**config.mk**
```make
export PLATFORM = asap7
export DESIGN_NAME = csr_bus_initiator
export DESIGN_NICKNAME = d
export VERILOG_FILES = /design/src/rtl/csr_bus_initiator.sv
export SDC_FILE = /design/constraint.sdc
export NUM_CORES = 1
export LEC_CHECK = 0
export BUFFER_PORTS_ARGS = -buffer_cell BUFx2_ASAP7_75t_R
export CORE_MARGIN = 1
export CORE_UTILIZATION = 51
export CORNER = WC
export DETAILED_ROUTE_END_ITERATION = 10
export PLACE_DENSITY = 0.82
export SLEW_MARGIN = 40
export SYNTH_ARGS = -nofsm -noshare
export SYNTH_HDL_FRONTEND = slang
export SYNTH_SLANG_ARGS = --single-unit
```
**constraint.sdc**
```tcl
# times in ps, capacitances in fF
create_clock -name i_clk -period 520 [get_ports i_clk]
set_clock_uncertainty 5 [all_clocks]
set_input_delay 52 -clock i_clk [delete_from_list [all_inputs] [get_ports i_clk]]
set_output_delay 52 -clock i_clk [all_outputs]
set_load 5 [all_outputs]
```
**src/rtl/csr_bus_initiator.sv**
```systemverilog
// Single-outstanding CSR bus initiator: turns a valid/ready command into a one-cycle
// access request, waits for the matching ack (or times out) and holds the response until taken.
module csr_bus_initiator #(
    parameter int WORD_BIT_WIDTH      = 32,
    parameter int BYTE_ADDR_BIT_WIDTH = 8,
    parameter int TIMEOUT_CYCLES      = 16
) (
    input  logic                           i_clk,
    input  logic                           i_async_rst_n,
    input  logic                           i_cmd_valid,
    output logic                           o_cmd_ready,
    input  logic                           i_cmd_is_wr,
    input  logic [BYTE_ADDR_BIT_WIDTH-1:0] i_cmd_byte_addr,
    input  logic [WORD_BIT_WIDTH-1:0]      i_cmd_wr_data,
    input  logic [WORD_BIT_WIDTH-1:0]      i_cmd_wr_bit_en,
    output logic                           o_rsp_valid,
    input  logic                           i_rsp_ready,
    output logic [WORD_BIT_WIDTH-1:0]      o_rsp_rd_data,
    output logic                           o_rsp_err,
    output logic                           o_acc_req,
    output logic                           o_acc_req_is_wr,
    output logic [BYTE_ADDR_BIT_WIDTH-1:0] o_byte_addr,
    output logic [WORD_BIT_WIDTH-1:0]      o_wr_data,
    output logic [WORD_BIT_WIDTH-1:0]      o_wr_bit_en,
    input  logic                           i_rd_ack,
    input  logic [WORD_BIT_WIDTH-1:0]      i_rd_data,
    input  logic                           i_wr_ack
);

    localparam int CNT_W = $clog2(TIMEOUT_CYCLES + 1);
    localparam logic [CNT_W-1:0] LAST_WAIT = CNT_W'(TIMEOUT_CYCLES - 1);

    generate
        if (WORD_BIT_WIDTH < 8 || (WORD_BIT_WIDTH & (WORD_BIT_WIDTH - 1)) != 0) begin : g_bad_word
            $error("csr_bus_initiator: WORD_BIT_WIDTH must be a power of 2 and >= 8");
        end
        if (BYTE_ADDR_BIT_WIDTH < 1) begin : g_bad_addr
            $error("csr_bus_initiator: BYTE_ADDR_BIT_WIDTH must be >= 1");
        end
        if (TIMEOUT_CYCLES < 1) begin : g_bad_timeout
            $error("csr_bus_initiator: TIMEOUT_CYCLES must be >= 1");
        end
    endgenerate

    typedef enum logic [1:0] {
        IDLE,
        REQ,
        WAIT,
        RSP
    } state_t;

    state_t           state;
    logic [CNT_W-1:0] wait_cnt;
    logic             ack_match;

    // The ack line that counts depends on the held command type; the other one is ignored.
    assign ack_match = o_acc_req_is_wr ? i_wr_ack : i_rd_ack;

    // NOTE: all state and outputs here are flops, so every assignment is non-blocking;
    // later assignments in the same cycle override earlier defaults without ordering hazards.
    always_ff @(posedge i_clk or negedge i_async_rst_n) begin
        if (!i_async_rst_n) begin
            state           <= IDLE;
            wait_cnt        <= '0;
            o_cmd_ready     <= 1'b0;
            o_acc_req       <= 1'b0;
            o_acc_req_is_wr <= 1'b0;
            o_byte_addr     <= '0;
            o_wr_data       <= '0;
            o_wr_bit_en     <= '0;
            o_rsp_valid     <= 1'b0;
            o_rsp_err       <= 1'b0;
            o_rsp_rd_data   <= '0;
        end else begin
            o_acc_req <= 1'b0;
            case (state)
                IDLE: begin
                    o_cmd_ready <= 1'b1;
                    if (i_cmd_valid && o_cmd_ready) begin
                        o_cmd_ready     <= 1'b0;
                        o_acc_req       <= 1'b1;
                        o_acc_req_is_wr <= i_cmd_is_wr;
                        o_byte_addr     <= i_cmd_byte_addr;
                        o_wr_data       <= i_cmd_wr_data;
                        o_wr_bit_en     <= i_cmd_wr_bit_en;
                        wait_cnt        <= '0;
                        state           <= REQ;
                    end
                end
                REQ, WAIT: begin
                    if (ack_match) begin
                        state         <= RSP;
                        o_rsp_valid   <= 1'b1;
                        o_rsp_err     <= 1'b0;
                        o_rsp_rd_data <= o_acc_req_is_wr ? '0 : i_rd_data;
                    end else if (state == REQ) begin
                        state <= WAIT;
                    end else if (wait_cnt == LAST_WAIT) begin
                        // Last permitted WAIT cycle passed without a matching ack.
                        state         <= RSP;
                        o_rsp_valid   <= 1'b1;
                        o_rsp_err     <= 1'b1;
                        o_rsp_rd_data <= '0;
                    end else begin
                        wait_cnt <= wait_cnt + 1'b1;
                    end
                end
                RSP: begin
                    if (i_rsp_ready) begin
                        o_rsp_valid <= 1'b0;
                        o_cmd_ready <= 1'b1;
                        state       <= IDLE;
                    end
                end
                default: begin
                    state <= IDLE;
                end
            endcase
        end
    end

endmodule

```
==> metrics.yaml, run 1 <==
outcome:
  status: "completed"
power:
  p_sw_uw: 460
  vdd_ir_drop_max_mv: 3.42
  seq_power_share: 0.316
  leakagePower_nw: 1170
  p_int_uw: 722
  p_sw_frac: 0.388
  p_per_area_nw_per_um2: 10600
  clock_power_share: 0.205
  pwr-share-comb: 0.478
sta:
  fin_setup_tns_ps: 0
  slew_violations: 0
  worst_pin_slew_ps: 195
  finalSetupViolCount: 0
  post-route-period-util: 0.871
  hold_viol: 0
  setup_ws_ps: 67.1
  timing.final.crit_period_ps: 453
  relSlewSlack: 0.392
  rsz0062_at_grt: "no"
  timing.hold.ws_ps: 4.71
  fmax_mhz: 2210
cells_and_area:
  seq_area_sq_um: 44.0
  antenna_cells: 0
  n_fill_cell: 612
  multi_input_area_sq_um: 21.8
  area_growth_pct: 46.5
  stdcell_count: 1060
  num-nets-final: 1070
  drive_above_1_share: 0.566
  finalInstanceArea_sq_um: 111
placement:
  placed_area_sq_um: 95.4
  dp_slack_ps: 79.6
  place_congestion: 0.593
  placed_cells: 885
  io_buffer_count: 219
  hpwlAfterDp_mm: 1.25
yosys:
  ys_seq_area_frac: 0.578
  synth.cell_area_sq_um: 76.0
  netlist-cell-type-count: 26
  syn_inst: 514
  yosys_warnings: 1
  yosys_register_bits: 116
  avgSynthCellArea_sq_um: 0.148
global_routing:
  grt_overflow: 0
  grt_pass1_wl_mm: 3.03
  track_usage: 0.119
  grt_max_degree: 79
  grt_pass1_vias: 6296
floorplanning:
  placementRows: 44
  die_h_um: 14.2
  io_pins: 220
  start_util: 0.527
  die_area_sq_um: 202
  core_sq_um: 144
  die_x_um: 14.2
critical_path:
  critPathKind: "reg2reg"
  cp.required_ps: 601
  timing.critical_path.slowest_stage_cell: "DFFASRHQNx1"
  cp_max_fo: 36
  cpPeakStageDelay_ps: 133
  cp_data_arrival_time_ps: 534
  end_kind: "flop"
  crit_chain: "NAND2x1, OR3x2, INVx3, BUFx6f, AND2x2, AO21x2"
  startpoint_type: "flop"
clock_network:
  cts_setup_buffers: 0
  clkTransAtPathRegs_ps: 20
  numCtsBuffers: 17
  cts_hold_buf: 143
  clockBufferDepth: 2
  htreeDepth: 4
  clock_latency_ps: 120
  cts_root_buffer: "BUFx4"
  clock-sinks: 116
  cts_tree: "done"
route:
  vias: 6429
  drc: 0
  avgViaCountPerCell: 6.07
  drtIter0Drc: 251
  drt-total-wl_mm: 1.94
  dr.pass1.iters: 4
  wl_per_cell_um: 1.83
  drtAntennaViolNets: 0
run:
  cap_violations: 0
hold_path:
  worst_hold_path_type: "in2reg"
==> critical path, delay by kind of cell (launching register included) <==
kind / cells / cell delay [ps]
buffers and inverters: 2 / 92
flip-flops: 1 / 133
AO/OA/AOI/OAI: 1 / 23
AND/OR/NAND/NOR: 3 / 149
==> cells in the mapped netlist, drive strengths merged <==
| cell | n | area share |
|---|---|---|
| XOR2 | 1 | 0.0021 |
| AND3 | 6 | 0.0069 |
| AO21 | 78 | 0.10 |
| OA211 | 1 | 0.0015 |
| DFFASRHQN | 116 | 0.58 |
| NAND2 | 9 | 0.011 |
| AOI21 | 3 | 0.0046 |
| OAI21 | 1 | 0.0015 |
| TIEHI | 1 | 0.00058 |
| INV | 116 | 0.067 |
| NOR2 | 2 | 0.0023 |
| AND2 | 74 | 0.085 |
| OR2 | 3 | 0.0035 |
| AND4 | 1 | 0.0013 |
| OR4 | 2 | 0.0031 |
| BUF | 58 | 0.067 |
| OR3 | 5 | 0.0059 |
| AO32 | 33 | 0.051 |
| OA21 | 3 | 0.0040 |
| OR5 | 1 | 0.0017 |
==> logic make-up (layout without fill, tap and decap cells) <==
kind of cell           Yosys count  after routing  share of synthesized area
flip-flops                     116            116                      0.578
other                            1            116                   0.000575
AND/OR/NAND/NOR                103            103                      0.121
buffers and inverters          174            517                      0.134
AO/OA/AOI/OAI                  119            119                      0.163
XOR/XNOR                         1              1                    0.00211
==> sequential cells by signal, indices dropped and copies added (netlist names) <==
name	flops
o_rsp_rd_data	32
o_rsp_valid	1
o_acc_req	1
state	2
o_acc_req_is_wr	1
o_cmd_ready	1
o_rsp_err	1
wait_cnt	5
o_wr_data	32
o_byte_addr	8
o_wr_bit_en	32
==> stage by stage <==
stage                      util  power [mW]
final                     0.772        1.18
after floorplan               -       0.828
after CTS                 0.772        1.18
after global routing      0.772        1.22
after detailed placement  0.661       0.922
after global placement    0.661       0.913
==> power groups by stage <==
stage	registers [mW]	logic [mW]	clock network [mW]
after detailed placement	0.377	0.545	0
final	0.374	0.566	0.243
after CTS	0.373	0.562	0.245
after global routing	0.379	0.587	0.252
after floorplan	0.369	0.459	0
after global placement	0.374	0.539	0
==> cells in the final DEF (no fill, tap or decap), types with 2 or more instances in the layout <==
cell type      n
DFFASRHQNx1  116
AND3x1         6
AO32x1        33
OR2x2          3
OR4x2          2
BUFx10        22
TIEHIx1      116
INVx3          2
BUFx6f         5
INVx2          2
NOR2x1         2
BUFx2        365
AOI21x1        3
NAND2x1        8
OA21x2         3
AO21x2        59
INVx1        113
AND2x2        74
BUFx8          3
OR3x1          4
AO21x1        19
INVx4          3
==> final timing paths <==
path	slack, ps	end	cells after the start	start
min in group asynchronous	21	o_wr_bit_en[28]	5	i_async_rst_n
max in group asynchronous	395	o_wr_data[15]	5	i_async_rst_n
min reg2reg	97	o_wr_data[15]	2	o_wr_data[15]
max reg2reg	67	o_wr_bit_en[10]	6	state[1]
max	67	o_wr_bit_en[10]	6	state[1]
min	5	state[1]	4	i_rsp_ready
==> metal layers <==
layer / vias up / GRT usage / routed length [um]
M7: - / 0 / 0
M6: 0 / 0 / 0
M4: 130 / 0.0632 / 314
M5: 2 / 0.0498 / 113
M3: 603 / 0.235 / 927
M2: 3336 / 0.242 / 584
M1: 2358 / - / -
==> area by class of cell <==
cell class,count,area share
tie cells,116,0.0455
multi-input cells,223,0.196
repair buffers,369,0.246
clock inverters,4,0.00301
inverters,116,0.0461
clock buffers,28,0.0463
flip-flops and latches,116,0.395
well taps,88,0.0230
Note: power is estimated with default switching activity, not from simulation.
==> inputs of run 2 (changes only) <==
--- a/config.mk
+++ b/config.mk
@@ -10,8 +10,10 @@
 export CORE_UTILIZATION = 51
 export CORNER = WC
 export DETAILED_ROUTE_END_ITERATION = 10
+export MAX_ROUTING_LAYER = M5
 export PLACE_DENSITY = 0.82
 export SLEW_MARGIN = 40
 export SYNTH_ARGS = -nofsm -noshare
 export SYNTH_HDL_FRONTEND = slang
 export SYNTH_SLANG_ARGS = --single-unit
+export TNS_END_PERCENT = 20
==> run 2 against run 1 <==
  * Core utilization grew 0.85 points
  * Non-clock buffer count up 5
  * Clock power is 4% higher
  * Hold slack improved by 2.2 ps
  * Critical path type unchanged
  * Largest cell class unchanged
  * Largest power group unchanged
==> metrics.yaml, run 2 (same netlist as run 1, synthesis figures left out) <==
clock_network:
  clkTransAtPathRegs_ps: 21
  clock_latency_ps: 123
  clock-sinks: 116
  cts_tree: "done"
  numCtsBuffers: 17
  cts_root_buffer: "BUFx4"
  cts_setup_buffers: 0
  htreeDepth: 4
  clockBufferDepth: 2
global_routing:
  track_usage: 0.161
  grtUsagem2: 0.253
  use_m3: 0.252
  grt_pass1_vias: 6421
  grt_max_degree: 79
  grt_overflow: 0
  busiest_layer: "M2"
  m4_usage: 0.0457
  grt_pass1_wl_mm: 3.10
route:
  drc: 0
  wl_per_cell_um: 1.86
  dr.pass1.iters: 4
  drtAntennaViolNets: 0
  drtIter0Drc: 218
  vias: 6439
  avgViaCountPerCell: 6.05
  drt-total-wl_mm: 1.99
critical_path:
  cp_max_fo: 36
  cp_data_arrival_time_ps: 534
  startpoint_type: "flop"
  crit_path_start: "state[1]"
  critPathBufInv: 2
  end_kind: "flop"
  cpPeakStageDelay_ps: 131
  critPathKind: "reg2reg"
  cp.required_ps: 602
  timing.critical_path.slowest_stage_cell: "DFFASRHQNx1"
  crit_chain: "NAND2x1, OR3x2, INVx3, BUFx6f, AND2x2, AO21x1"
  cp_top_family: "simple AND/OR/NAND/NOR gates"
  r2r-start: "state[1]"
run:
  cap_violations: 0
floorplanning:
  die_area_sq_um: 202
  placementRows: 44
  start_util: 0.527
  core_sq_um: 144
  io_pins: 220
  die_x_um: 14.2
  die_h_um: 14.2
sta:
  post-route-period-util: 0.869
  finalSetupViolCount: 0
  relSlewSlack: 0.538
  slew_violations: 0
  hold_viol: 0
  timing.final.crit_period_ps: 452
  fmax_mhz: 2210
  rsz0062_at_grt: "no"
  setup_ws_ps: 68.3
  worst_pin_slew_ps: 148
  fin_setup_tns_ps: 0
placement:
  io_buffer_count: 219
  dp_slack_ps: 83.1
  place_congestion: 0.663
  hpwlAfterDp_mm: 1.25
cells_and_area:
  largestRegisters: "o_rsp_rd_data: 32 flops, o_wr_bit_en: 32 flops, o_wr_data: 32 flops"
  area_growth_pct: 48.2
  drive_above_1_share: 0.568
  layout_common_cells: "BUFx2, DFFASRHQNx1, TIEHIx1"
  final_common_cell: "BUFx2"
  num-nets-final: 1075
  antenna_cells: 0
hold_path:
  worst_hold_path_type: "in2reg"
  worstHoldStart: "i_rd_data[30]"
power:
  p_per_area_nw_per_um2: 10600
  leakagePower_nw: 1200
  vdd_ir_drop_max_mv: 3.02
  totalPowerFinal_mw: 1.20
outcome:
  status: "completed"
[run 2: worst reg2reg max path, stage by stage, from the launching register on]
cell	delay [ps]
DFFASRHQNx1	131
NAND2x1	37
OR3x2	68
INVx3	37
BUFx6f	59
AND2x2	53
AO21x1	26
[run 2: what timing repair did]
action,4_1_cts,5_1_grt
endpoints found under the hold margin,184,3
setup endpoints to repair,0,0
hold buffers,143,3
[run 2: power breakdown]
group / switching, mW / leakage (nW) / internal, mW / total [mW]
clock: 0.0818 / 116 / 0.171 / 0.253
sequential: 0.0384 / 263 / 0.336 / 0.375
combinational: 0.341 / 821 / 0.228 / 0.571
[run 2: layout make-up]
type / count / area [sq um]
repair buffers: 374 / 28.4
clock buffers: 29 / 5.50
flip-flops and latches: 116 / 44.0
inverters: 116 / 5.13
tie cells: 116 / 5.07
multi-input cells: 223 / 21.8
well taps: 88 / 2.57
fillers: 613 / 31.7
clock inverters: 3 / 0.248
[run 2: path summary, 6_finish.rpt]
check / endpoint / slack [ps] / cells after the start
setup / recovery: o_wr_data[8] / 68 / 6
hold / removal: o_rsp_rd_data[30] / 7 / 4
setup reg to reg: o_wr_data[8] / 68 / 6
hold reg to reg: wait_cnt[4] / 99 / 2
max in group asynchronous: o_wr_bit_en[10] / 360 / 6
min in group asynchronous: state[1] / 21 / 5
[run 2: metrics by stage]
step	cell area, sq um	utilization	hold WS, ps	std cells
4_1_cts	112	0.774	0.889	1060
5_1_grt	113	0.780	0.355	1065
3_5_place_dp	95.4	0.661	79.7	885
2_1_floorplan	81.1	-	18.8	629
6_report	113	0.780	6.87	1065
3_3_place_gp	95.4	0.661	81.6	885
[run 2: metal layers]
layer  wire length (um)  vias to the layer above  part of all wire
M1                    -                     2368                 -
M3                  979                      640              0.49
M6                    0                        0                 0
M4                  279                      112              0.14
M5                  118                        0             0.059
M2                  609                     3319              0.31
M7                    0                        -                 0
==> inputs of run 3 (changes only) <==
--- a/config.mk
+++ b/config.mk
@@ -6,6 +6,7 @@
 export NUM_CORES = 1
 export LEC_CHECK = 0
 export BUFFER_PORTS_ARGS = -buffer_cell BUFx2_ASAP7_75t_R
+export CORE_ASPECT_RATIO = 0.5
 export CORE_MARGIN = 1
 export CORE_UTILIZATION = 51
 export CORNER = WC
==> run 3 against run 2 <==
  * Global-route usage is 1.2 points lower
  * Clock power is 11% lower
  * Die area is 1.5% higher
  * First-iteration DRC count is 22% lower
  * Flip-flop and latch count stayed put
  * Non-clock buffer count is 4 lower
  * Critical path depth is 1 lower
  * Core utilization is 1.4 points lower
  * Wire length is 7.5% lower
  * Critical endpoint is now o_wr_data[5]
==> metrics.yaml, run 3 (same netlist as run 1, synthesis figures left out) <==
route:
  avgViaCountPerCell: 6.09
  wl_m4_um: 217
  vias: 6289
  wl_m3_um: 920
  drtIter0Drc: 170
  dr.max_layer_used: "M5"
  wl_m2_um: 580
  drtAntennaViolNets: 0
  wl_per_cell_um: 1.78
  drc: 0
  drt-total-wl_mm: 1.84
  dr.pass1.iters: 4
hold_path:
  hold_depth: 4
  worst_hold_path_type: "in2reg"
  min_to: "o_acc_req"
  worstHoldStart: "i_cmd_valid"
sta:
  fin_setup_tns_ps: 0
  finalSetupViolCount: 0
  timing.final.crit_period_ps: 467
  hold_viol: 0
  timing.hold.ws_ps: 3.52
  relSlewSlack: 0.438
  post-route-period-util: 0.897
  rsz0062_at_grt: "no"
  setup_ws_ps: 53.5
  worst_pin_slew_ps: 180
  fmax_mhz: 2140
  slew_violations: 0
floorplanning:
  die_h_um: 10.6
  placementRows: 31
  io_pins: 220
  die_x_um: 19.3
  core_sq_um: 144
  die_area_sq_um: 205
  start_util: 0.527
critical_path:
  crit_chain: "NAND2x1, OR3x2, BUFx5, OR2x2, OA21x2"
  timing.critical_path.slowest_stage_cell: "DFFASRHQNx1"
  cp_max_fo: 78
  rr_worst_depth: 5
  cp_data_arrival_time_ps: 546
  cp.required_ps: 600
  cpPeakStageDelay_ps: 135
  critPathKind: "reg2reg"
  startpoint_type: "flop"
  end_kind: "flop"
  r2r-start: "state[1]"
  reg2reg_slack_ps: 53
  r2r_end: "o_wr_data[5]"
cells_and_area:
  num-nets-final: 1071
  final_common_cell: "BUFx2"
  drive_above_1_share: 0.565
  utilization: 0.767
  multi_input_area_sq_um: 21.8
  stdcell_count: 1033
  area_growth_pct: 45.4
  seq_area_sq_um: 44.0
  n_fill_cell: 634
  largestRegisters: "o_rsp_rd_data: 32 flops, o_wr_bit_en: 32 flops, o_wr_data: 32 flops"
  finalInstanceArea_sq_um: 111
  layout_common_cells: "BUFx2, DFFASRHQNx1, TIEHIx1"
  antenna_cells: 0
clock_network:
  clock_latency_ps: 119
  clock-sinks: 116
  clockBufferDepth: 2
  htreeDepth: 4
  numCtsBuffers: 17
  cts_root_buffer: "BUFx4"
  cts_setup_buffers: 0
  ctsResizeCount: 0
  cts_hold_buf: 141
  cts_tree: "done"
  clkTransAtPathRegs_ps: 20
power:
  clock_power_share: 0.195
  vdd_ir_drop_max_mv: 3.39
  p_per_area_nw_per_um2: 10500
  p_sw_uw: 457
  p_sw_frac: 0.392
  pwr-share-comb: 0.485
  leakagePower_nw: 1170
  p_int_uw: 706
  totalPowerFinal_mw: 1.16
  seq_power_share: 0.320
placement:
  hpwlAfterDp_mm: 1.22
  io_buffer_count: 219
  placed_area_sq_um: 95.2
  placed_cells: 862
  place_congestion: 0.594
  dp_slack_ps: 65.9
global_routing:
  grt_overflow: 0
  grt_pass1_vias: 6248
  grt_max_degree: 79
  grt_pass1_wl_mm: 3.00
  track_usage: 0.148
outcome:
  status: "completed"
run:
  cap_violations: 0
run 3: critical path, delay by kind of cell, from the launching register on:
kind                   cells  cell delay, ps
and+or+nand+nor            3             157
AOI/OAI and AO/OA          1              32
buffers and inverters      1              96
DFF                        1             135
run 3: per-layer routing:
metal	vias to the layer above	GRT usage
M1	2358	-
M2	3251	0.234
M3	532	0.242
M4	148	0.0365
M5	0	0.0457
M6	0	-
M7	-	-
run 3: layout make-up:
| cell class | count | area share |
|---|---|---|
| Sequential cell | 116 | 0.398 |
| Timing Repair Buffer | 370 | 0.251 |
| Multi-Input combinational cell | 223 | 0.197 |
| Inverter | 116 | 0.0464 |
| Tie cell | 116 | 0.0459 |
| Clock buffer | 24 | 0.0408 |
| Tap cell | 62 | 0.0164 |
| Clock inverter | 6 | 0.00449 |
run 3: how the worst max path moves through the flow:
stage,startpoint,to
5_1_grt,state[1],o_wr_data[5]
4_1_cts,state[1],o_wr_data[5]
3_5_place_dp,state[1],o_wr_data[5]
6_report,state[1],o_wr_data[5]
3_3_place_gp,state[1],o_wr_data[5]
2_1_floorplan,wait_cnt[0],o_rsp_valid
run 3: power by group through the flow:
stage / sequential, mW / clock [mW] / combinational, mW
3_3_place_gp: 0.374 / 0 / 0.542
4_1_cts: 0.372 / 0.229 / 0.563
6_report: 0.373 / 0.226 / 0.565
5_1_grt: 0.378 / 0.236 / 0.587
2_1_floorplan: 0.369 / 0 / 0.459
3_5_place_dp: 0.376 / 0 / 0.547
